[src/rtl/ram_burst_initiator_pkg.sv]
// ram_init_pkg: shared state encoding and default widths for the RAM burst initiator.
package ram_init_pkg;
    localparam int DEF_ADDR_WIDTH = 8;
    localparam int DEF_DATA_WIDTH = 32;
    localparam int DEF_LEN_WIDTH  = 4;
    typedef enum logic [1:0] {IDLE, WRITE, READ, DRAIN} ram_init_state_e;
endpackage

[src/rtl/ram_burst_initiator_if.sv]
// ram_burst_initiator_if: client command/data handshakes plus the single-port RAM port.
// RAM_INIT_BOUNDS_CHECK_EN adds the err pulse.
interface ram_burst_initiator_if #(
    parameter int ADDR_WIDTH = ram_init_pkg::DEF_ADDR_WIDTH,
    parameter int DATA_WIDTH = ram_init_pkg::DEF_DATA_WIDTH,
    parameter int LEN_WIDTH  = ram_init_pkg::DEF_LEN_WIDTH
);
    logic                  cmd_valid, cmd_ready, cmd_we;
    logic [ADDR_WIDTH-1:0] cmd_addr;
    logic [LEN_WIDTH-1:0]  cmd_len;
    logic                  wr_valid, wr_ready;
    logic [DATA_WIDTH-1:0] wr_data;
    logic                  rd_valid, rd_ready, rd_last;
    logic [DATA_WIDTH-1:0] rd_data;
    logic                  done;
    logic                  ram_en, ram_we;
    logic [ADDR_WIDTH-1:0] ram_addr;
    logic [DATA_WIDTH-1:0] ram_wdata, ram_rdata;
`ifdef RAM_INIT_BOUNDS_CHECK_EN
    logic                  err;
    modport master (
        input  cmd_valid, cmd_we, cmd_addr, cmd_len, wr_valid, wr_data, rd_ready, ram_rdata,
        output cmd_ready, wr_ready, rd_valid, rd_data, rd_last, done, ram_en, ram_we, ram_addr, ram_wdata, err
    );
    modport slave (
        output cmd_valid, cmd_we, cmd_addr, cmd_len, wr_valid, wr_data, rd_ready, ram_rdata,
        input  cmd_ready, wr_ready, rd_valid, rd_data, rd_last, done, ram_en, ram_we, ram_addr, ram_wdata, err
    );
`else
    modport master (
        input  cmd_valid, cmd_we, cmd_addr, cmd_len, wr_valid, wr_data, rd_ready, ram_rdata,
        output cmd_ready, wr_ready, rd_valid, rd_data, rd_last, done, ram_en, ram_we, ram_addr, ram_wdata
    );
    modport slave (
        output cmd_valid, cmd_we, cmd_addr, cmd_len, wr_valid, wr_data, rd_ready, ram_rdata,
        input  cmd_ready, wr_ready, rd_valid, rd_data, rd_last, done, ram_en, ram_we, ram_addr, ram_wdata
    );
`endif
endinterface

[src/rtl/ram_burst_initiator.sv]
// ram_burst_initiator: burst command engine driving a single-port RAM with valid/ready data streams.
// Define RAM_INIT_BOUNDS_CHECK_EN to reject bursts that would cross the top of the address space.
module ram_burst_initiator
    import ram_init_pkg::*;
#(
    parameter int ADDR_WIDTH = DEF_ADDR_WIDTH,
    parameter int DATA_WIDTH = DEF_DATA_WIDTH,
    parameter int LEN_WIDTH  = DEF_LEN_WIDTH
) (
    input  logic                 clk,
    input  logic                 rst_n,
    ram_burst_initiator_if.master bus
);
    ram_init_state_e       state_q, state_d;
    logic [ADDR_WIDTH-1:0] addr_q;
    logic [LEN_WIDTH-1:0]  cnt_q;
    logic [DATA_WIDTH-1:0] rd_data_q;
    logic                  rd_valid_q, rd_last_q, done_q;
    logic                  idle, in_write, accept, wr_beat, rd_issue, rd_pop, last;
`ifdef RAM_INIT_BOUNDS_CHECK_EN
    localparam int SW = ADDR_WIDTH + LEN_WIDTH;
    logic err_q, oob;
    assign oob     = (SW'(bus.cmd_addr) + SW'(bus.cmd_len)) > SW'({ADDR_WIDTH{1'b1}});
    assign accept  = idle & bus.cmd_valid & !oob;
    assign bus.err = err_q;
`else
    assign accept  = idle & bus.cmd_valid;
`endif
    // cmd_ready is forced low while reset is held
    assign idle     = rst_n && state_q == IDLE;
    assign in_write = state_q == WRITE;
    assign last     = cnt_q == '0;
    assign wr_beat  = in_write & bus.wr_valid;
    assign rd_pop   = rd_valid_q & bus.rd_ready;
    assign rd_issue = state_q == READ && (!rd_valid_q || bus.rd_ready);
    assign bus.cmd_ready = idle;
    assign bus.wr_ready  = in_write;
    assign bus.ram_en    = wr_beat | rd_issue;
    assign bus.ram_we    = wr_beat;
    assign bus.ram_addr  = addr_q;
    assign bus.ram_wdata = in_write ? bus.wr_data : '0;
    assign bus.rd_valid  = rd_valid_q;
    assign bus.rd_data   = rd_data_q;
    assign bus.rd_last   = rd_last_q;
    assign bus.done      = done_q;
    always_comb begin
        state_d = state_q;
        case (state_q)
            IDLE:    state_d = accept ? (bus.cmd_we ? WRITE : READ) : IDLE;
            WRITE:   state_d = (wr_beat && last) ? IDLE : WRITE;
            READ:    state_d = (rd_issue && last) ? DRAIN : READ;
            DRAIN:   state_d = rd_pop ? IDLE : DRAIN;
            default: state_d = IDLE;
        endcase
    end
    always_ff @(posedge clk or negedge rst_n) begin
        if (!rst_n) begin
            state_q    <= IDLE;
            addr_q     <= '0;
            cnt_q      <= '0;
            rd_data_q  <= '0;
            rd_valid_q <= 1'b0;
            rd_last_q  <= 1'b0;
            done_q     <= 1'b0;
        end else begin
            state_q <= state_d;
            done_q  <= (wr_beat && last) || (state_q == DRAIN && rd_pop);
            if (accept) begin
                addr_q <= bus.cmd_addr;
                cnt_q  <= bus.cmd_len;
            end else if (wr_beat || rd_issue) begin
                addr_q <= addr_q + ADDR_WIDTH'(1);
                cnt_q  <= cnt_q - LEN_WIDTH'(1);
            end
            // one-entry output register: refill on issue, empty on a pop without refill
            if (rd_issue) begin
                rd_data_q  <= bus.ram_rdata;
                rd_valid_q <= 1'b1;
                rd_last_q  <= last;
            end else if (rd_pop) begin
                rd_valid_q <= 1'b0;
                rd_last_q  <= 1'b0;
            end
        end
    end
`ifdef RAM_INIT_BOUNDS_CHECK_EN
    always_ff @(posedge clk or negedge rst_n) begin
        if (!rst_n) err_q <= 1'b0;
        else        err_q <= idle & bus.cmd_valid & oob;
    end
`endif
endmodule

[src/flat_wrapper.sv]
// flat-port wrapper written by rule: the top's interface ports become plain ports
module ram_burst_initiator_flat import ram_init_pkg::*;
#(
    parameter int ADDR_WIDTH = DEF_ADDR_WIDTH,
    parameter int DATA_WIDTH = DEF_DATA_WIDTH,
    parameter int LEN_WIDTH  = DEF_LEN_WIDTH
)
  (clk, rst_n, bus_cmd_valid, bus_cmd_we, bus_cmd_addr, bus_cmd_len, bus_wr_valid, bus_wr_data, bus_rd_ready, bus_ram_rdata, bus_cmd_ready, bus_wr_ready, bus_rd_valid, bus_rd_data, bus_rd_last, bus_done, bus_ram_en, bus_ram_we, bus_ram_addr, bus_ram_wdata);
  ram_burst_initiator_if #(.ADDR_WIDTH(ADDR_WIDTH), .DATA_WIDTH(DATA_WIDTH), .LEN_WIDTH(LEN_WIDTH)) bus_i ();
  input  logic clk;
  input  logic rst_n;
  input wire logic [$bits(bus_i.cmd_valid)-1:0] bus_cmd_valid;
  input wire logic [$bits(bus_i.cmd_we)-1:0] bus_cmd_we;
  input wire logic [$bits(bus_i.cmd_addr)-1:0] bus_cmd_addr;
  input wire logic [$bits(bus_i.cmd_len)-1:0] bus_cmd_len;
  input wire logic [$bits(bus_i.wr_valid)-1:0] bus_wr_valid;
  input wire logic [$bits(bus_i.wr_data)-1:0] bus_wr_data;
  input wire logic [$bits(bus_i.rd_ready)-1:0] bus_rd_ready;
  input wire logic [$bits(bus_i.ram_rdata)-1:0] bus_ram_rdata;
  output wire logic [$bits(bus_i.cmd_ready)-1:0] bus_cmd_ready;
  output wire logic [$bits(bus_i.wr_ready)-1:0] bus_wr_ready;
  output wire logic [$bits(bus_i.rd_valid)-1:0] bus_rd_valid;
  output wire logic [$bits(bus_i.rd_data)-1:0] bus_rd_data;
  output wire logic [$bits(bus_i.rd_last)-1:0] bus_rd_last;
  output wire logic [$bits(bus_i.done)-1:0] bus_done;
  output wire logic [$bits(bus_i.ram_en)-1:0] bus_ram_en;
  output wire logic [$bits(bus_i.ram_we)-1:0] bus_ram_we;
  output wire logic [$bits(bus_i.ram_addr)-1:0] bus_ram_addr;
  output wire logic [$bits(bus_i.ram_wdata)-1:0] bus_ram_wdata;
  assign bus_i.cmd_valid = bus_cmd_valid;
  assign bus_i.cmd_we = bus_cmd_we;
  assign bus_i.cmd_addr = bus_cmd_addr;
  assign bus_i.cmd_len = bus_cmd_len;
  assign bus_i.wr_valid = bus_wr_valid;
  assign bus_i.wr_data = bus_wr_data;
  assign bus_i.rd_ready = bus_rd_ready;
  assign bus_i.ram_rdata = bus_ram_rdata;
  assign bus_cmd_ready = bus_i.cmd_ready;
  assign bus_wr_ready = bus_i.wr_ready;
  assign bus_rd_valid = bus_i.rd_valid;
  assign bus_rd_data = bus_i.rd_data;
  assign bus_rd_last = bus_i.rd_last;
  assign bus_done = bus_i.done;
  assign bus_ram_en = bus_i.ram_en;
  assign bus_ram_we = bus_i.ram_we;
  assign bus_ram_addr = bus_i.ram_addr;
  assign bus_ram_wdata = bus_i.ram_wdata;
  ram_burst_initiator #(.ADDR_WIDTH(ADDR_WIDTH), .DATA_WIDTH(DATA_WIDTH), .LEN_WIDTH(LEN_WIDTH)) u_core (.clk(clk), .rst_n(rst_n), .bus(bus_i));
endmodule
[config.mk]
export PLATFORM = ihp-sg13g2
export DESIGN_NAME = ram_burst_initiator_flat
export DESIGN_NICKNAME = d
export VERILOG_FILES = /design/src/rtl/ram_burst_initiator_pkg.sv /design/src/rtl/ram_burst_initiator_if.sv /design/src/rtl/ram_burst_initiator.sv /design/src/flat_wrapper.sv
export SDC_FILE = /design/constraint.sdc
export NUM_CORES = 1
export LEC_CHECK = 0
export BUFFER_PORTS_ARGS = -buffer_cell sg13g2_buf_2
export CORE_MARGIN = 18
export CORE_UTILIZATION = 25
export DETAILED_ROUTE_END_ITERATION = 6
export GPL_TIMING_DRIVEN = 0
export SLEW_MARGIN = 20
export SYNTH_ARGS = -nofsm -noshare
export SYNTH_HDL_FRONTEND = slang
export SYNTH_SLANG_ARGS = --single-unit
[constraint.sdc]
create_clock -name clk -period 1.2 [get_ports clk]
set_input_delay 0.12 -clock clk [delete_from_list [all_inputs] [get_ports clk]]
set_output_delay 0.12 -clock clk [all_outputs]
set_load 0.01 [all_outputs]
[ihp-sg13g2_excerpts/config.mk]
# Excerpt of ihp-sg13g2/config.mk
# The design's config.mk overrides what is set with ?=.
export DONT_USE_CELLS += \
sg13g2_lgcp_1 \
sg13g2_sighold \
sg13g2_slgcp_1 \
sg13g2_dfrbp_2
export IO_PLACER_V ?= Metal2
export IO_PLACER_H ?= Metal3
export CORE_MARGIN ?= 17.5
export PLACE_DENSITY ?= 0.65
export MIN_ROUTING_LAYER    ?= Metal2
export MAX_ROUTING_LAYER    ?= Metal5
[ihp-sg13g2_excerpts/tech.lef]
# Excerpt of ihp-sg13g2/lef/sg13g2_tech.lef
LAYER Metal1
  TYPE ROUTING ;
  DIRECTION HORIZONTAL ;
  PITCH 0.42 ;
  WIDTH 0.16 ;
END Metal1
LAYER Metal2
  TYPE ROUTING ;
  DIRECTION VERTICAL ;
  PITCH 0.48 ;
  WIDTH 0.20 ;
END Metal2
LAYER Metal3
  TYPE ROUTING ;
  DIRECTION HORIZONTAL ;
  PITCH 0.42 ;
  WIDTH 0.20 ;
END Metal3
LAYER Metal4
  TYPE ROUTING ;
  DIRECTION VERTICAL ;
  PITCH 0.48 ;
  WIDTH 0.20 ;
END Metal4
LAYER Metal5
  TYPE ROUTING ;
  DIRECTION HORIZONTAL ;
  PITCH 0.42 ;
  WIDTH 0.20 ;
END Metal5
# Excerpt of ihp-sg13g2/lef/sg13g2_stdcell.lef
SITE CoreSite
  CLASS CORE ;
  SIZE 0.48 BY 3.78 ;
END CoreSite
[ihp-sg13g2_excerpts/setRC.tcl]
# Excerpt of ihp-sg13g2/setRC.tcl
# kohm/um and pF/um, for estimates until the routed wires are extracted.
set_layer_rc -layer Metal2 -resistance 2.53519E-03 -capacitance 1.69121E-04
set_layer_rc -layer Metal3 -resistance 1.54329E-03 -capacitance 1.82832E-04
set_layer_rc -layer Metal4 -resistance 6.31424E-04 -capacitance 1.66454E-04
set_layer_rc -layer Metal5 -resistance 6.84051E-04 -capacitance 8.57431E-05
set_wire_rc -signal -resistance 2.07259E-03 -capacitance 1.73072E-04
set_wire_rc -clock -resistance 2.48603E-03 -capacitance 1.44812E-04
[ihp-sg13g2_excerpts/cells.lib]
/* Excerpt of the cell library that the flow read, with its values unchanged. Cells: for some kinds
   of gate, the type with the most instances after synthesis (run 1). It also covers part of the
   worst setup path after layout (run 1). Some of that path's arcs have their delay table, with only
   the index points near the path's slews and loads. The other tables are samples, cut to their
   first index points. Other cells, attributes and tables are omitted. */
/* ihp-sg13g2/lib/sg13g2_stdcell_typ_1p20V_25C.lib */
library (sg13g2_stdcell_typ_1p20V_25C) {
  delay_model : table_lookup;
  capacitive_load_unit (1,pf);
  leakage_power_unit : "1pW";
  time_unit : "1ns";
  voltage_unit : "1V";
  input_threshold_pct_fall : 50;
  input_threshold_pct_rise : 50;
  nom_temperature : 25;
  nom_voltage : 1.2;
  output_threshold_pct_fall : 50;
  output_threshold_pct_rise : 50;
  slew_lower_threshold_pct_fall : 20;
  slew_lower_threshold_pct_rise : 20;
  slew_upper_threshold_pct_fall : 80;
  slew_upper_threshold_pct_rise : 80;
  operating_conditions (sg13g2_stdcell_typ_1p20V_25C) {
    process : 1;
    temperature : 25;
    voltage : 1.2;
  }
  power_lut_template (POWER_7x7ds1) {
    variable_1 : input_transition_time;
    variable_2 : total_output_net_capacitance;
  }
  lu_table_template (TIMING_DELAY_7x7ds1) {
    variable_1 : input_net_transition;
    variable_2 : total_output_net_capacitance;
  }
  power_lut_template (passive_POWER_7x1ds1) {
    variable_1 : input_transition_time;
  }
  cell (sg13g2_and2_1) {
    area : 9.072;
    cell_leakage_power : 137.61;
    pin (X) {
      direction : "output";
      function : "(A*B)";
    }
    pin (A) {
      direction : "input";
      capacitance : 0.00254256;
      rise_capacitance : 0.00254437;
      fall_capacitance : 0.00254074;
    }
    pin (B) {
      direction : "input";
      capacitance : 0.00253612;
      rise_capacitance : 0.0025895;
      fall_capacitance : 0.00248274;
    }
  }
  cell (sg13g2_and4_1) {
    area : 14.5152;
    pin (X) {
      direction : "output";
      function : "(A*B*C*D)";
      timing () {
        related_pin : "A";
        timing_sense : positive_unate;
        timing_type : combinational;
        cell_rise (TIMING_DELAY_7x7ds1) {
          index_1 ("0.0966, 0.174");
          index_2 ("0.001, 0.0234");
          values ( \
            "0.14386, 0.227413", \
            "0.168425, 0.252895" \
          );
        }
      }
    }
    pin (A) {
      direction : "input";
      capacitance : 0.00236977;
      rise_capacitance : 0.0023564;
      fall_capacitance : 0.00238314;
    }
    pin (B) {
      direction : "input";
      capacitance : 0.00249579;
      rise_capacitance : 0.00253026;
      fall_capacitance : 0.00246131;
    }
    pin (C) {
      direction : "input";
      capacitance : 0.00249119;
      rise_capacitance : 0.00253497;
      fall_capacitance : 0.00244741;
    }
    pin (D) {
      direction : "input";
      capacitance : 0.00249915;
      rise_capacitance : 0.00255237;
      fall_capacitance : 0.00244592;
    }
  }
  cell (sg13g2_buf_1) {
    area : 7.2576;
    pin (X) {
      direction : "output";
      function : "A";
      timing () {
        related_pin : "A";
        timing_sense : positive_unate;
        timing_type : combinational;
        cell_rise (TIMING_DELAY_7x7ds1) {
          index_1 ("0.0186, 0.0966");
          index_2 ("0.0234, 0.039, 0.0648");
          values ( \
            "0.115315, 0.158891, 0.230819", \
            "0.149228, 0.192875, 0.26469" \
          );
        }
      }
    }
    pin (A) {
      direction : "input";
      capacitance : 0.00226339;
      rise_capacitance : 0.00229273;
      fall_capacitance : 0.00223405;
    }
  }
  cell (sg13g2_dfrbpq_1) {
    area : 48.9888;
    cell_leakage_power : 510.516;
    pin (Q) {
      direction : "output";
      function : "IQ";
      timing () {
        related_pin : "CLK";
        timing_sense : non_unate;
        timing_type : rising_edge;
        cell_rise (TIMING_DELAY_7x7ds1) {
          index_1 ("0.0186, 0.0966");
          index_2 ("0.001, 0.0234, 0.039, 0.0648");
          values ( \
            "0.156312, 0.221556, 0.264872, 0.336742", \
            "0.193883, 0.259702, 0.303134, 0.374646" \
          );
        }
      }
    }
    pin (CLK) {
      direction : "input";
      capacitance : 0.00276968;
      rise_capacitance : 0.00296935;
      fall_capacitance : 0.00253673;
      internal_power () {
        rise_power (passive_POWER_7x1ds1) {
          index_1 ("0.0186, 0.0966");
          values ( \
            "0.0110468, 0.0106605" \
          );
        }
      }
    }
    pin (D) {
      direction : "input";
      capacitance : 0.00141962;
      rise_capacitance : 0.00140953;
      fall_capacitance : 0.00142972;
    }
    pin (RESET_B) {
      direction : "input";
      capacitance : 0.00508666;
      rise_capacitance : 0.00509659;
      fall_capacitance : 0.00507838;
    }
    ff (IQ,IQN) {
      clear : "RESET_B'";
      clocked_on : "CLK";
      next_state : "D";
    }
  }
  cell (sg13g2_mux2_1) {
    area : 18.144;
    cell_leakage_power : 246.339;
    pin (X) {
      direction : "output";
      function : "(!S*A0)+(S*A1)";
      internal_power () {
        related_pin : "S";
        rise_power (POWER_7x7ds1) {
          index_1 ("0.0186, 0.0966");
          index_2 ("0.001, 0.0234, 0.039");
          values ( \
            "0.00907677, 0.00945737, 0.00948487", \
            "0.00898543, 0.00934673, 0.00940513" \
          );
        }
      }
    }
    pin (A0) {
      direction : "input";
      capacitance : 0.00278055;
      rise_capacitance : 0.00282301;
      fall_capacitance : 0.00273808;
    }
    pin (A1) {
      direction : "input";
      capacitance : 0.00288461;
      rise_capacitance : 0.0029269;
      fall_capacitance : 0.00284232;
    }
    pin (S) {
      direction : "input";
      capacitance : 0.00505031;
      rise_capacitance : 0.00509659;
      fall_capacitance : 0.00500403;
    }
  }
  cell (sg13g2_nand2_1) {
    area : 7.2576;
    cell_leakage_power : 81.2456;
    pin (Y) {
      direction : "output";
      function : "!(A*B)";
    }
    pin (A) {
      direction : "input";
      capacitance : 0.00288593;
      rise_capacitance : 0.00292764;
      fall_capacitance : 0.00284422;
    }
    pin (B) {
      direction : "input";
      capacitance : 0.00297812;
      rise_capacitance : 0.00309603;
      fall_capacitance : 0.0028602;
    }
  }
  cell (sg13g2_nand3_1) {
    area : 9.072;
    pin (Y) {
      direction : "output";
      function : "!(A*B*C)";
      timing () {
        related_pin : "B";
        timing_sense : negative_unate;
        timing_type : combinational;
        cell_rise (TIMING_DELAY_7x7ds1) {
          index_1 ("0.0186, 0.0966");
          index_2 ("0.001, 0.0234");
          values ( \
            "0.0295372, 0.0930953", \
            "0.057047, 0.136423" \
          );
        }
      }
    }
    pin (A) {
      direction : "input";
      capacitance : 0.00287977;
      rise_capacitance : 0.00291574;
      fall_capacitance : 0.0028438;
    }
    pin (B) {
      direction : "input";
      capacitance : 0.00300949;
      rise_capacitance : 0.00311491;
      fall_capacitance : 0.00290407;
    }
    pin (C) {
      direction : "input";
      capacitance : 0.00297917;
      rise_capacitance : 0.00310025;
      fall_capacitance : 0.00285809;
    }
  }
  cell (sg13g2_nand4_1) {
    area : 10.8864;
    pin (Y) {
      direction : "output";
      function : "!(A*B*C*D)";
      timing () {
        related_pin : "D";
        timing_sense : negative_unate;
        timing_type : combinational;
        cell_fall (TIMING_DELAY_7x7ds1) {
          index_1 ("0.0966, 0.174, 0.3294");
          index_2 ("0.001, 0.0234, 0.039");
          values ( \
            "0.108794, 0.289985, 0.412895", \
            "0.1265, 0.313436, 0.436884", \
            "0.15249, 0.354015, 0.480567" \
          );
        }
      }
    }
    pin (A) {
      direction : "input";
      capacitance : 0.00287103;
      rise_capacitance : 0.00290247;
      fall_capacitance : 0.00283958;
    }
    pin (B) {
      direction : "input";
      capacitance : 0.00301034;
      rise_capacitance : 0.00310698;
      fall_capacitance : 0.00291369;
    }
    pin (C) {
      direction : "input";
      capacitance : 0.00302907;
      rise_capacitance : 0.00313842;
      fall_capacitance : 0.00291972;
    }
    pin (D) {
      direction : "input";
      capacitance : 0.00299934;
      rise_capacitance : 0.00312127;
      fall_capacitance : 0.00287742;
    }
  }
  cell (sg13g2_or4_1) {
    area : 14.5152;
    pin (X) {
      direction : "output";
      function : "(A+B+C+D)";
      timing () {
        related_pin : "C";
        timing_sense : positive_unate;
        timing_type : combinational;
        cell_fall (TIMING_DELAY_7x7ds1) {
          index_1 ("0.0186, 0.0966, 0.174, 0.3294");
          index_2 ("0.001, 0.0234");
          values ( \
            "0.166238, 0.252877", \
            "0.191865, 0.279143", \
            "0.213231, 0.301363", \
            "0.247228, 0.338341" \
          );
        }
      }
    }
    pin (A) {
      direction : "input";
      capacitance : 0.00258785;
      rise_capacitance : 0.00260102;
      fall_capacitance : 0.00257468;
    }
    pin (B) {
      direction : "input";
      capacitance : 0.00249715;
      rise_capacitance : 0.00253225;
      fall_capacitance : 0.00246206;
    }
    pin (C) {
      direction : "input";
      capacitance : 0.00246439;
      rise_capacitance : 0.00251537;
      fall_capacitance : 0.00241342;
    }
    pin (D) {
      direction : "input";
      capacitance : 0.00238229;
      rise_capacitance : 0.00248657;
      fall_capacitance : 0.00227801;
    }
  }
}
Word-level counts from Yosys, hierarchy flattened
Index checks and enable logic that the tools add are counted.

Word-level logic and storage cells: 43. Register bits after elaboration: 49. Output and inout bits: 79. Bits of input ports: 82.

Eq/ne operators: 3. Reductions and logical operators: 13. $add $sub $neg: 2. Mux-type cells: 14. Bitwise gates (word level): 4.

Operators with widths (number): 32-bit two-way mux (1); 8-bit two-way mux (2); 8-bit by 1-bit adder with 8-bit output, second input constant (1); 4-bit two-way mux (2); 2-bit case mux with 4 select lines (1); 2-bit two-way mux (3); 1-bit logical AND (5); 1-bit two-way mux (5); 2-bit == test, second input constant (2); 4-bit logical NOT (1); 2-bit nonzero test (2); 4-bit by 1-bit subtractor with 4-bit output, second input constant (1); 1-bit AND (3); 1-bit logical OR (3); 2-bit by 1-bit == test with 1-bit output, second input constant (1); 2-bit logical NOT (1); 1-bit logical NOT (1); 1-bit OR (1).

Logic depth before layout (Yosys ltp)
Gate-level depths: netlist (run 1).

Depth after elaboration: 6. Gate-level depth with buffers: 8. Gate-level depth less buffers: 5.

Least setup slack after synthesis (run 1)
Ideal clock, no wire load.

Path kind: flip-flop to flip-flop. From: reg u_core.state_q[0]. To: reg u_core.addr_q[7], in the netlist u_core.bus.ram_addr[7]. Cell stages (with the launch flop): 8. Clock period less this slack: 0.998 ns. Setup time: 0.119 ns. Setup slack: 0.202 ns. Arrival time: 0.879 ns. Path buffers: 3. Data required time: 1.081 ns. Cells stage by stage: dfrbpq_1 -> buf_8 -> nor2b_2 -> buf_4 -> a22oi_1 -> buf_4 -> or4_1 -> nand3_1.

Longest elaborated chain between the ends: 4. Elaborated cells between the ends (all ways): 10. Classes of those cells: eq/ne (2); mux (1); bitwise (2); reduce/logical (5).

Ends and longest elaborated chain: start: declaration (line ram_burst_initiator.sv:14) `ram_init_state_e state_q, state_d;`; start signal: assignment (line ram_burst_initiator.sv:66) `state_q <= state_d;`; 2-bit by 1-bit == test with 1-bit output, or another cell as far along (line ram_burst_initiator.sv:31) `assign in_write = state_q == WRITE;`; 1-bit AND, or another cell as far along (line ram_burst_initiator.sv:33) `assign wr_beat = in_write & bus.wr_valid;`; 1-bit logical OR / 1-bit AND (equally long branches) (line ram_burst_initiator.sv:71, ram_burst_initiator.sv:27); 2-bit nonzero test (no source line) / 8-bit two-way mux (equally long branches); end signal: assignment (line ram_burst_initiator.sv:69) `addr_q <= bus.cmd_addr;`; end signal: assignment (line ram_burst_initiator.sv:72) `addr_q <= addr_q + ADDR_WIDTH'(1);`; end: declaration (line ram_burst_initiator.sv:15) `logic [ADDR_WIDTH-1:0] addr_q;`.

Parallel ways exist; a longest one is shown, timed or not. A chain may end at the register's enable or synchronous reset.

Final worst setup path (run 1)
From: reg u_core.addr_q[0], in the netlist u_core.bus.ram_addr[0]. To: reg u_core.addr_q[7], in the netlist u_core.bus.ram_addr[7].

Longest elaborated chain between the ends: 3.

Ends and longest elaborated chain: 8-bit by 1-bit adder with 8-bit output (line ram_burst_initiator.sv:72); 8-bit two-way mux (line ram_burst_initiator.sv:71) `end else if (wr_beat || rd_issue) begin`; 8-bit two-way mux (line ram_burst_initiator.sv:68) `if (accept) begin`.

Every way passes these cells. The select of a mux whose other input is x is not followed.

Cells and area after synthesis (run 1), for the excerpt's cell types
Cells by type: dfrbpq_1 (number 49, total area 2400.5 µm²); and2_1 (number 34, total area 308.4 µm²); mux2_1 (number 33, total area 598.8 µm²); nand2_1 (number 20, total area 145.2 µm²); nand3_1 (number 16, total area 145.2 µm²); buf_1 (number 5, total area 36.3 µm²); nand4_1 (number 3, total area 32.7 µm²); or4_1 (number 2, total area 29.0 µm²); and4_1 (number 1, total area 14.5 µm²); types not in the excerpt (19) (number 66, total area 662.2 µm²); all cells (number 229, total area 4372.7 µm²).

Cell delays on the worst setup path of the routed design (run 1)
Loads are pin plus wire capacitance. Wire resistance can move a delay away from a plain table lookup.

Path kind: flip-flop to flip-flop. Clock arrival at the launching flip-flop: 0.2341 ns.

Arc by arc: dfrbpq_1 (pins CLK -> Q, edge in and out rise -> rise, input wire delay 0.0000 ns, slew at the input 0.0555 ns, fanout 8, output load 0.0355 pF, cell delay 0.2730 ns); and4_1 (pins A -> X, edge in and out rise -> rise, input wire delay 0.0006 ns, slew at the input 0.1494 ns, fanout 1, output load 0.0031 pF, cell delay 0.1686 ns); buf_1 (pins A -> X, edge in and out rise -> rise, input wire delay 0.0000 ns, slew at the input 0.0411 ns, fanout 6, output load 0.0285 pF, cell delay 0.1390 ns); nand4_1 (pins D -> Y, edge in and out rise -> fall, input wire delay 0.0005 ns, slew at the input 0.1219 ns, fanout 2, output load 0.0076 pF, cell delay 0.1681 ns); or4_1 (pins C -> X, edge in and out fall -> fall, input wire delay 0.0001 ns, slew at the input 0.1279 ns, fanout 1, output load 0.0047 pF, cell delay 0.2150 ns); nand3_1 (pins B -> Y, edge in and out fall -> rise, input wire delay 0.0000 ns, slew at the input 0.0470 ns, fanout 1, output load 0.0024 pF, cell delay 0.0438 ns).

Arrival time: 1.2429 ns. Data required time: 1.3233 ns. Setup slack: 0.0804 ns.

==> qor.log, run 1 <==
[route] Detail Route Antenna Nets 0
[worst_setup_path] critical-path maximum fanout 8
[worst_setup_path] CP endpoint kind flip-flop
[route] Initial DRT Pass Iterations 4
[cts] count of H-tree levels built during CTS 3
[worst_setup_path] signal arrival time at the worst endpoint 1240 ps
[synth] commonest cells in the netlist sg13g2_dfrbpq_1 (49), sg13g2_and2_1 (34), sg13g2_mux2_1 (33)
[synth] share of Yosys cell area claimed by the top area cell type 54.9%
[floorplanning] Die Outline Area 28300 um2
[cts] maximum number of buffers from clock root to sink 2
[cts] TritonCTS clock tree built
[route] DRC Markers 0
[placed_design] post-place setup slack -1030 ps
[timing] fmax 893 MHz
[floorplanning] site row count 34
[global_route] total grt overflow 0
[synth] most area-consuming cells after synthesis sg13g2_dfrbpq_1 (55%), sg13g2_mux2_1 (14%), sg13g2_and2_1 (7.1%)
[route] average wire per cell in the routed design 28.5 um
[placed_design] GPL Wtd Cong 0.529
[synth] count of distinct cell types in the synthesized netlist 28
[timing] Setup WS post-layout 80.4 ps
[floorplanning] Top Ports 161
[timing] setup violation total in the final timing report 0
[cts] master cell of the clock root buffer sg13g2_buf_4
[synth] Most used DFF post-synth sg13g2_dfrbpq_1
[route] vias 2280
[worst_setup_path] sum of buffers and inverters on the critical path 1
[cells_and_area] layout net count 516
[power_and_ir_drop] total power density per cell area 1190 nW/um2
[global_route] initial antenna violation count 0
[min_path] worst min path class in -> reg
[global_route] GRT Resource Usage Total 5.91%
[worst_setup_path] slowest stage delay, CP 270 ps
[cts] number of buffers created by CTS 9
[timing] number of max-fanout violations in the final report 0
[timing] setup clock skew after layout 7.25 ps
[floorplanning] initial cell density of the core 25.8%
[cts] number of sinks driven by the clock tree 49
[route] total Metal4 wirelength after detailed routing 129 um
[floorplanning] placeable core region 17000 um2
[worst_setup_path] sequence of cells on the critical path and4_1 -> buf_1 -> nand4_1 -> or4_1 -> nand3_1
[synth] sequential cell area fraction in the yosys report 54.9%
[cts] clock latency reported for the late side of the worst-skew pair 230 ps
[global_route] global-route wire length before repair 18500 um
[route] Metal2 Wirelength 6840 um
[power_and_ir_drop] IR drop worst, VDD 0.00617 V
[cells_and_area] area delta synth->final 46.5%
[synth] Syn. warnings 1
[power_and_ir_drop] Lkg Pwr 704 nW
[route] routed length on Metal3 5530 um
[synth] cells after synthesis 229
[cells_and_area] final core utilization 37.8%
[global_route] via count of the first global-routing pass 2443
[floorplanning] floorplan die width 168 um
[worst_setup_path] gate family responsible for the most delay along the worst path simple AND/OR/NAND/NOR gates
[cells_and_area] Antenna Cells 0
[synth] largest area contributor in the netlist sg13g2_dfrbpq_1
[flow_run] total of max-cap violations 0
[timing] Period Utilization, post-route 93.3%
[timing] RSZ-0062 raised after global routing yes
[floorplanning] number of tap instances 0
[placed_design] count of port buffers added during placement 160
[timing] normalized max-slew margin 90.2%
[run_status] run status completed
[route] violation count after the first detailed-route iteration 108
[worst_setup_path] Critical Path Slowest Stage Cell sg13g2_dfrbpq_1
[route] DR vias/cell 5.19
[synth] number of nets produced by synthesis 311
[timing] crit path time final 1120 ps
[timing] Final Max Slew Viols 0
[route] total routed wirelength 12500 um
[worst_setup_path] critical path start-end classification reg -> reg
[synth] number of register bits inferred by synthesis 49
[worst_setup_path] critical path data required time 1320 ps
[cells_and_area] ratio of cells with drive above 1 in the final layout 46.9%
[synth] Post-Synthesis Cell Area 4370 um2
[worst_setup_path] kind of start point of the critical path flip-flop
[worst_setup_path] reg-to-reg setup timing slack 80 ps
[placed_design] half-perimeter wire length after placement 10200 um
[cts] clock edge transition at the registers on the reported setup and hold paths 60 ps
[cts] # hold bufs at CTS 0
[synth] Avg Cell Area, Syn 19.1 um2
[synth] cell with the most instances after synthesis sg13g2_dfrbpq_1
[timing] final-report hold violation count 0
[floorplanning] vertical die dimension 168 um
[timing] worst slew pin tran 245 ps
[global_route] largest net degree at the start of global routing 9
## layout by cell type, fill, tap and decap left out, types with 7 or more instances in the layout
cell             count
sg13g2_buf_2       173
sg13g2_dfrbpq_1     47
sg13g2_and2_1       34
sg13g2_mux2_1       33
sg13g2_buf_1        20
sg13g2_nand2_1      18
sg13g2_inv_1        16
sg13g2_nand3_1      16
sg13g2_buf_4        16
sg13g2_o21ai_1      12
sg13g2_a21oi_1       8
sg13g2_buf_8         8
sg13g2_nand3b_1      7
## repair_timing
| item | in CTS | in global routing |
|---|---|---|
| hold endpoints to repair | 0 | 0 |
| gates resized for setup | 35 | 10 |
| setup buffers | 10 | 11 |
| pin swaps | 4 | 25 |
| gates cloned | 0 | 0 |
| setup endpoints to repair | 73 | 39 |
## layout make-up
| cell class | instances | area [um2] |
|---|---|---|
| Fill cell | 1095 | 10600 |
| Sequential cell | 49 | 2400 |
| Timing Repair Buffer | 198 | 1910 |
| Multi-Input combinational cell | 156 | 1770 |
| Clock buffer | 9 | 131 |
| Buffer | 10 | 92.5 |
| Inverter | 10 | 59.9 |
| Clock inverter | 7 | 38.1 |
## metal layers
layer   global-route usage, %  vias to the layer above  share of wire (%)
Metal1                      -                     1230                  -
Metal2                   14.9                     1023                 55
Metal3                   9.42                       25                 44
Metal4                      0                        2                1.0
Metal5                      0                        -              0.048
## final timing paths
check	endpoint	start	depth (start not counted)
worst max-delay path	u_core.bus.ram_addr[7]	u_core.bus.ram_addr[0]	5
worst min-delay path	u_core.state_q[1]	bus_cmd_we	2
worst max register to register	u_core.bus.ram_addr[7]	u_core.bus.ram_addr[0]	5
worst min register to register	u_core.bus.rd_last	u_core.bus.rd_last	2
max in group asynchronous	u_core.bus.rd_data[5]	rst_n	3
min in group asynchronous	u_core.bus.rd_data[28]	rst_n	1
## state kept, by name, indices dropped and copies added, names as in the netlist
register and flops:
u_core.bus.done 1, u_core.bus.rd_valid 1, u_core.state_q 2, u_core.bus.rd_data 32, u_core.bus.rd_last 1, u_core.bus.ram_addr 8
u_core.cnt_q 4
## power by group
part | internal [mW] | switching, mW | total [mW]
clock network | 0.295 | 0.397 | 0.693
registers | 3.32 | 0.332 | 3.65
logic | 1.86 | 1.40 | 3.26
total | 5.48 | 2.13 | 7.61
## metrics by stage
stage               setup TNS [ps]  power, mW  hold WS [ps]  std cells  area [um2]
floorplan                        0       5.30           202        229        4370
global placement             -5450       6.50           273        389        5820
detailed placement          -19430       6.66           278        409        5970
CTS                          -9.47       7.66          16.3        431        6340
global route                  -604       8.10          11.8        439        6410
finish                           0       7.61          34.2        439        6410
## worst register-to-register path: stages, from the launching register on
cell	delay [ps]
sg13g2_dfrbpq_1	270
sg13g2_and4_1	170
sg13g2_buf_1	140
sg13g2_nand4_1	170
sg13g2_or4_1	220
sg13g2_nand3_1	40
## cell families after synthesis
logic type      Yosys count  synth area share [%]
flops                    49                  54.9
buf+inv                  24                  4.90
mux                      33                  13.7
compound gates           25                  5.60
xor+xnor                  2                 0.664
simple gates             96                  20.2
Note: power is estimated with default switching activity, not from simulation.
==> run 2, diff against run 1 <==
==> constraint.sdc (replaced) <==
create_clock -name clk -period 0.9 [get_ports clk]
set_input_delay 0.045 -clock clk [delete_from_list [all_inputs] [get_ports clk]]
set_output_delay 0.045 -clock clk [all_outputs]
set_load 0.01 [all_outputs]
==> qor.log, run 2 (synthesis gave the netlist of run 1 again) <==
[cts] count of H-tree levels built during CTS 3
[route] DRC Markers 0
[worst_setup_path] critical path data required time 1020 ps
[floorplanning] placeable core region 17000 um2
[power_and_ir_drop] IR drop worst, VDD 0.0148 V
[run_status] violations in the final reports negative setup slack
[cts] clock edge transition at the registers on the reported setup and hold paths 50 ps
[floorplanning] number of tap instances 0
[timing] fmax 913 MHz
[cts] number of sinks driven by the clock tree 49
[timing] setup violation total in the final timing report 81
[global_route] initial antenna violation count 0
[global_route] total grt overflow 0
[power_and_ir_drop] Lkg Pwr 655 nW
[cts] master cell of the clock root buffer sg13g2_buf_4
[timing] RSZ-0062 raised after global routing yes
[run_status] run status finished with violations
[route] Detail Route Antenna Nets 0
[worst_setup_path] Critical Path Slowest Stage Cell sg13g2_dfrbpq_2
[placed_design] GPL Wtd Cong 0.520
[global_route] Metal3 layer usage reported by global route 9.20%
[timing] setup clock skew after layout 4.45 ps
[cells_and_area] most common library cell in the layout ignoring fill and taps sg13g2_buf_2
[route] Initial DRT Pass Iterations 4
[cells_and_area] filler instances 993
[timing] final worst hold slack 35.1 ps
[global_route] global routing Metal4 resource utilization 0.0966%
[global_route] via count of the first global-routing pass 2688
[worst_setup_path] slowest stage delay, CP 200 ps
[global_route] GRT Resource Usage Total 6.36%
[global_route] global routing's busiest layer Metal2
[timing] crit path time final 1090 ps
[worst_setup_path] sequence of cells on the critical path buf_8 -> buf_2 -> nand2b_1 -> nor2_2 -> buf_8 -> buf_16 -> buf_16 -> buf_16 -> mux2_1
[timing] number of max-fanout violations in the final report 0
[global_route] largest net degree at the start of global routing 9
[timing] Final Max Slew Viols 0
[timing] final-report hold violation count 0
[floorplanning] Die Outline Area 28300 um2
[worst_setup_path] signal arrival time at the worst endpoint 1210 ps
[timing] Period Utilization, post-route 122%
[worst_setup_path] critical-path maximum fanout 8
[floorplanning] Top Ports 161
[global_route] global-route wire length before repair 20100 um
[min_path] worst min path class in -> reg
[worst_setup_path] critical path start-end classification reg -> reg
[cells_and_area] top library cells by usage in the layout, fill and taps aside sg13g2_buf_2 (171), sg13g2_dlygate4sd3_1 (45), sg13g2_dfrbpq_1 (44), sg13g2_and2_1 (34), sg13g2_mux2_1 (33)
[cts] TritonCTS clock tree built
[route] DR vias/cell 5.23
[cells_and_area] layout net count 575
[cells_and_area] Antenna Cells 0
[cts] clock latency reported for the late side of the worst-skew pair 230 ps
[placed_design] count of port buffers added during placement 160
[cells_and_area] ratio of cells with drive above 1 in the final layout 44.6%
[cells_and_area] final core utilization 45.4%
[route] average wire per cell in the routed design 27.9 um
[worst_setup_path] kind of start point of the critical path flip-flop
[timing] normalized max-slew margin 90.5%
[global_route] Metal2 track demand over resource in global routing 17.1%
[floorplanning] vertical die dimension 168 um
[placed_design] half-perimeter wire length after placement 10200 um
[route] vias 2606
[floorplanning] initial cell density of the core 25.8%
[timing] Setup WS post-layout -195 ps
[cells_and_area] area delta synth->final 76.1%
[worst_setup_path] cell repeated most along the worst path sg13g2_buf_16
[flow_run] total of max-cap violations 0
[worst_setup_path] CP endpoint kind flip-flop
[floorplanning] site row count 34
[cells_and_area] flip-flop count of the largest register after layout 32
[route] total routed wirelength 13900 um
[cts] number of buffers created by CTS 9
[timing] worst slew pin tran 238 ps
[power_and_ir_drop] total power density per cell area 1490 nW/um2
[route] violation count after the first detailed-route iteration 55
[cts] maximum number of buffers from clock root to sink 2
[floorplanning] floorplan die width 168 um
==> run 2: path summary, 6_finish.rpt <==
kind                               startpoint                      to  slack [ps]  cells past startpoint
min reg2reg                u_core.bus.rd_last      u_core.bus.rd_last         310                      2
max reg2reg                 u_core.state_q[1]   u_core.bus.rd_data[3]        -190                      9
max in group asynchronous               rst_n   u_core.bus.rd_data[1]         340                      3
min                              bus_wr_valid         u_core.bus.done          40                      3
max                         u_core.state_q[1]   u_core.bus.rd_data[3]        -190                      9
min in group asynchronous               rst_n  u_core.bus.rd_data[30]         140                      2
==> run 2: report_power, final <==
part	total, mW	internal [mW]	switching, mW
Combinational	5.61	3.45	2.16
Clock	0.908	0.393	0.515
Sequential	4.93	4.44	0.487
==> run 2: cell type report <==
type                       count  area [um2]  area share, %
clock buffer                   9         131           1.70
clock inverter                 7        38.1          0.495
buffer                         9         149           1.93
timing repair buffer         258        3120           40.6
inverter                      10        56.2          0.730
sequential                    49        2410           31.3
multi-input combinational    156        1790           23.3
==> run 2: timing repair <==
action | CTS | global route
pin swaps | 43 | 11
endpoints found under the setup margin | 83 | 83
setup buffers | 24 | 13
hold endpoints to repair | 37 | 8
resized for setup | 56 | 22
hold buffers | 37 | 8
==> run 2: worst max-delay path, delay by kind of cell, from the launching register on <==
family | cells | cell delay, ps
flip-flops | 1 | 200
multiplexers | 1 | 160
AND/OR/NAND/NOR | 2 | 160
buffers and inverters | 6 | 460
==> run 2: per-stage QoR <==
stage          instances  area, um2  worst slack (ps)  TNS, ps  power, mW
6_report             498       7700              -195   -11200       11.4
5_1_grt              498       7700              -301   -17320       12.1
4_1_cts              479       7400              -240   -14280       11.1
3_5_place_dp         409       6030              -595   -28560       8.99
3_3_place_gp         389       5880              -694   -15310       8.79
2_1_floorplan        229       4430             -81.1    -1090       7.19
==> run 2: routing by layer <==
metal | wire, um | vias up | part of all wire (%)
Metal5 | 0 | - | 0
Metal2 | 8310 | 1231 | 60
Metal1 | - | 1351 | -
Metal4 | 177 | 0 | 1.3
Metal3 | 5410 | 24 | 39
==> run 3, diff against run 2 <==
--- a/config.mk
+++ b/config.mk
@@ -8,6 +8,7 @@
 export BUFFER_PORTS_ARGS = -buffer_cell sg13g2_buf_2
 export CORE_MARGIN = 18
 export CORE_UTILIZATION = 25
+export CTS_BUF_LIST = sg13g2_buf_8
 export DETAILED_ROUTE_END_ITERATION = 6
 export GPL_TIMING_DRIVEN = 0
 export SLEW_MARGIN = 20
==> qor.log, run 3 (synthesis gave the netlist of run 1 again) <==
[worst_setup_path] RR Startpoint u_core.state_q[1]
[worst_setup_path] cells on worst reg2reg path 9
[worst_setup_path] critical-path maximum fanout 8
[timing] final-report hold violation count 0
[power_and_ir_drop] overall power after layout 12.1 mW
[worst_setup_path] reg-to-reg setup timing slack -200 ps
[min_path] hold-critical path depth 3
[global_route] global-route wire length before repair 18800 um
[worst_setup_path] reg-to-reg critical path endpoint u_core.bus.rd_data[16]
[worst_setup_path] slowest stage delay, CP 200 ps
[floorplanning] initial cell density of the core 25.8%
[placed_design] count of port buffers added during placement 160
[global_route] initial antenna violation count 0
[floorplanning] floorplan die width 168 um
[min_path] Worst Hold Launch bus_cmd_len[0]
[floorplanning] Die Outline Area 28300 um2
[floorplanning] Top Ports 161
[cells_and_area] most common library cell in the layout ignoring fill and taps sg13g2_buf_2
[floorplanning] site row count 34
[cells_and_area] layout net count 532
[run_status] run status finished with violations
[timing] RSZ-0062 raised after global routing yes
[route] Initial DRT Pass Iterations 4
[cells_and_area] filler instances 1031
[worst_setup_path] critical path start-end classification reg -> reg
[placed_design] half-perimeter wire length after placement 10200 um
[cells_and_area] ratio of cells with drive above 1 in the final layout 49.9%
[timing] number of max-fanout violations in the final report 0
[placed_design] post-place setup slack -595 ps
[cells_and_area] top library cells by usage in the layout, fill and taps aside sg13g2_buf_2 (171), sg13g2_dfrbpq_1 (44), sg13g2_and2_1 (33), sg13g2_mux2_1 (33), sg13g2_buf_8 (24)
[run_status] violations in the final reports negative setup slack
[power_and_ir_drop] IR drop worst, VDD 0.0152 V
[flow_run] total of max-cap violations 0
[route] violation count after the first detailed-route iteration 55
[worst_setup_path] CP endpoint kind flip-flop
[cts] number of buffers created by CTS 9
[global_route] via count of the first global-routing pass 2517
[cts] number of sinks driven by the clock tree 49
[route] total routed wirelength 12900 um
[global_route] GRT Resource Usage Total 5.97%
[timing] crit path time final 1100 ps
[cts] master cell of the clock root buffer sg13g2_buf_8
[route] Detail Route Antenna Nets 0
[floorplanning] number of tap instances 0
[global_route] total grt overflow 0
[route] DRC Markers 0
[worst_setup_path] critical path data required time 950 ps
[min_path] capture endpoint of the worst hold path u_core.cnt_q[0]
[route] vias 2427
[timing] setup clock skew after layout 2.27 ps
[timing] Final Max Slew Viols 0
[power_and_ir_drop] total power density per cell area 1670 nW/um2
[cts] clock latency reported for the late side of the worst-skew pair 170 ps
[timing] Setup WS post-layout -199 ps
[timing] fmax 910 MHz
[route] DR vias/cell 5.33
[power_and_ir_drop] Lkg Pwr 677 nW
[worst_setup_path] signal arrival time at the worst endpoint 1150 ps
[cts] count of H-tree levels built during CTS 3
[placed_design] GPL Wtd Cong 0.520
[timing] Period Utilization, post-route 122%
[global_route] largest net degree at the start of global routing 9
[cts] maximum number of buffers from clock root to sink 2
[floorplanning] vertical die dimension 168 um
[cells_and_area] area delta synth->final 65.3%
[timing] worst slew pin tran 231 ps
[timing] normalized max-slew margin 90.8%
[worst_setup_path] Critical Path Slowest Stage Cell sg13g2_dfrbpq_2
[floorplanning] placeable core region 17000 um2
[timing] setup violation total in the final timing report 81
[min_path] worst min path class in -> reg
[worst_setup_path] kind of start point of the critical path flip-flop
[worst_setup_path] sequence of cells on the critical path buf_8 -> buf_8 -> nand2b_1 -> nor2_2 -> buf_8 -> buf_16 -> buf_16 -> buf_16 -> mux2_1
[cells_and_area] flip-flop count of the largest register after layout 32
[cts] clock edge transition at the registers on the reported setup and hold paths 30 ps
[cells_and_area] Antenna Cells 0
[route] average wire per cell in the routed design 28.3 um
[cts] TritonCTS clock tree built
run 3: cell types whose count changed in the layout (fill, tap and decap cells not counted), sizes merged:
cell         previous run  this run
buf                   231       233
dlygate4sd3            45         0
run 3: critical path: cells and delay by family (launching register included):
kind | cells | cell delay, ps
flip-flops | 1 | 200
AND/OR/NAND/NOR | 2 | 160
buffers and inverters | 6 | 450
multiplexers | 1 | 160
run 3: cell type report:
| cell class | count | area [um2] | area share (%) |
|---|---|---|---|
| buffer | 6 | 161 | 2.23 |
| timing repair buffer | 218 | 2560 | 35.4 |
| clock buffer | 9 | 212 | 2.94 |
| clock inverter | 7 | 38.1 | 0.527 |
| inverter | 10 | 56.2 | 0.778 |
| multi-input combinational | 156 | 1790 | 24.8 |
| sequential | 49 | 2410 | 33.3 |
run 3: routing by layer:
metal | up-vias | track usage [%] | wire length (um)
Metal1 | 1267 | - | -
Metal2 | 1142 | 15.6 | 7600
Metal3 | 18 | 9.08 | 5240
Metal4 | 0 | 0 | 55
Metal5 | - | 0 | 0
run 3: what timing repair did:
action                     in CTS  in global routing
hold endpoints to repair        0                  0
pin swaps                      43                 12
setup buffers                  27                 15
gates resized for setup        62                 31
hold buffers                    0                  0
setup endpoints to repair      83                 83
gates cloned                    0                  0
run 3: through the flow:
| stage | area [um2] | setup TNS [ps] | hold slack [ps] | util, % | instances |
|---|---|---|---|---|---|
| global placement | 5880 | -15310 | 210 | 34.7 | 389 |
| CTS | 6950 | -12540 | 24.5 | 41.0 | 446 |
| detailed placement | 6030 | -28560 | 211 | 35.5 | 409 |
| global route | 7230 | -14240 | 22.4 | 42.6 | 455 |
| floorplan | 4430 | -1090 | 127 | - | 229 |
| finish | 7230 | -9540 | 37.8 | 42.6 | 455 |
run 3: worst max path at each step:
stage,start,end,slack (ps),cells after the start
after floorplan,u_core.state_q[0],u_core.bus.ram_addr[0],-80,7
after global placement,rst_n,u_core.state_q[0],-690,6
after detailed placement,u_core.state_q[0],u_core.bus.ram_addr[0],-590,9
after CTS,u_core.state_q[0],u_core.bus.rd_data[16],-210,9
after global routing,u_core.state_q[1],u_core.bus.rd_data[7],-240,9
final,u_core.state_q[1],u_core.bus.rd_data[16],-200,9
run 3: report_power, final:
group	internal [mW]	total, mW	switching (mW)
logic	3.66	5.82	2.16
clock network	0.760	1.33	0.573
registers	4.46	4.91	0.450
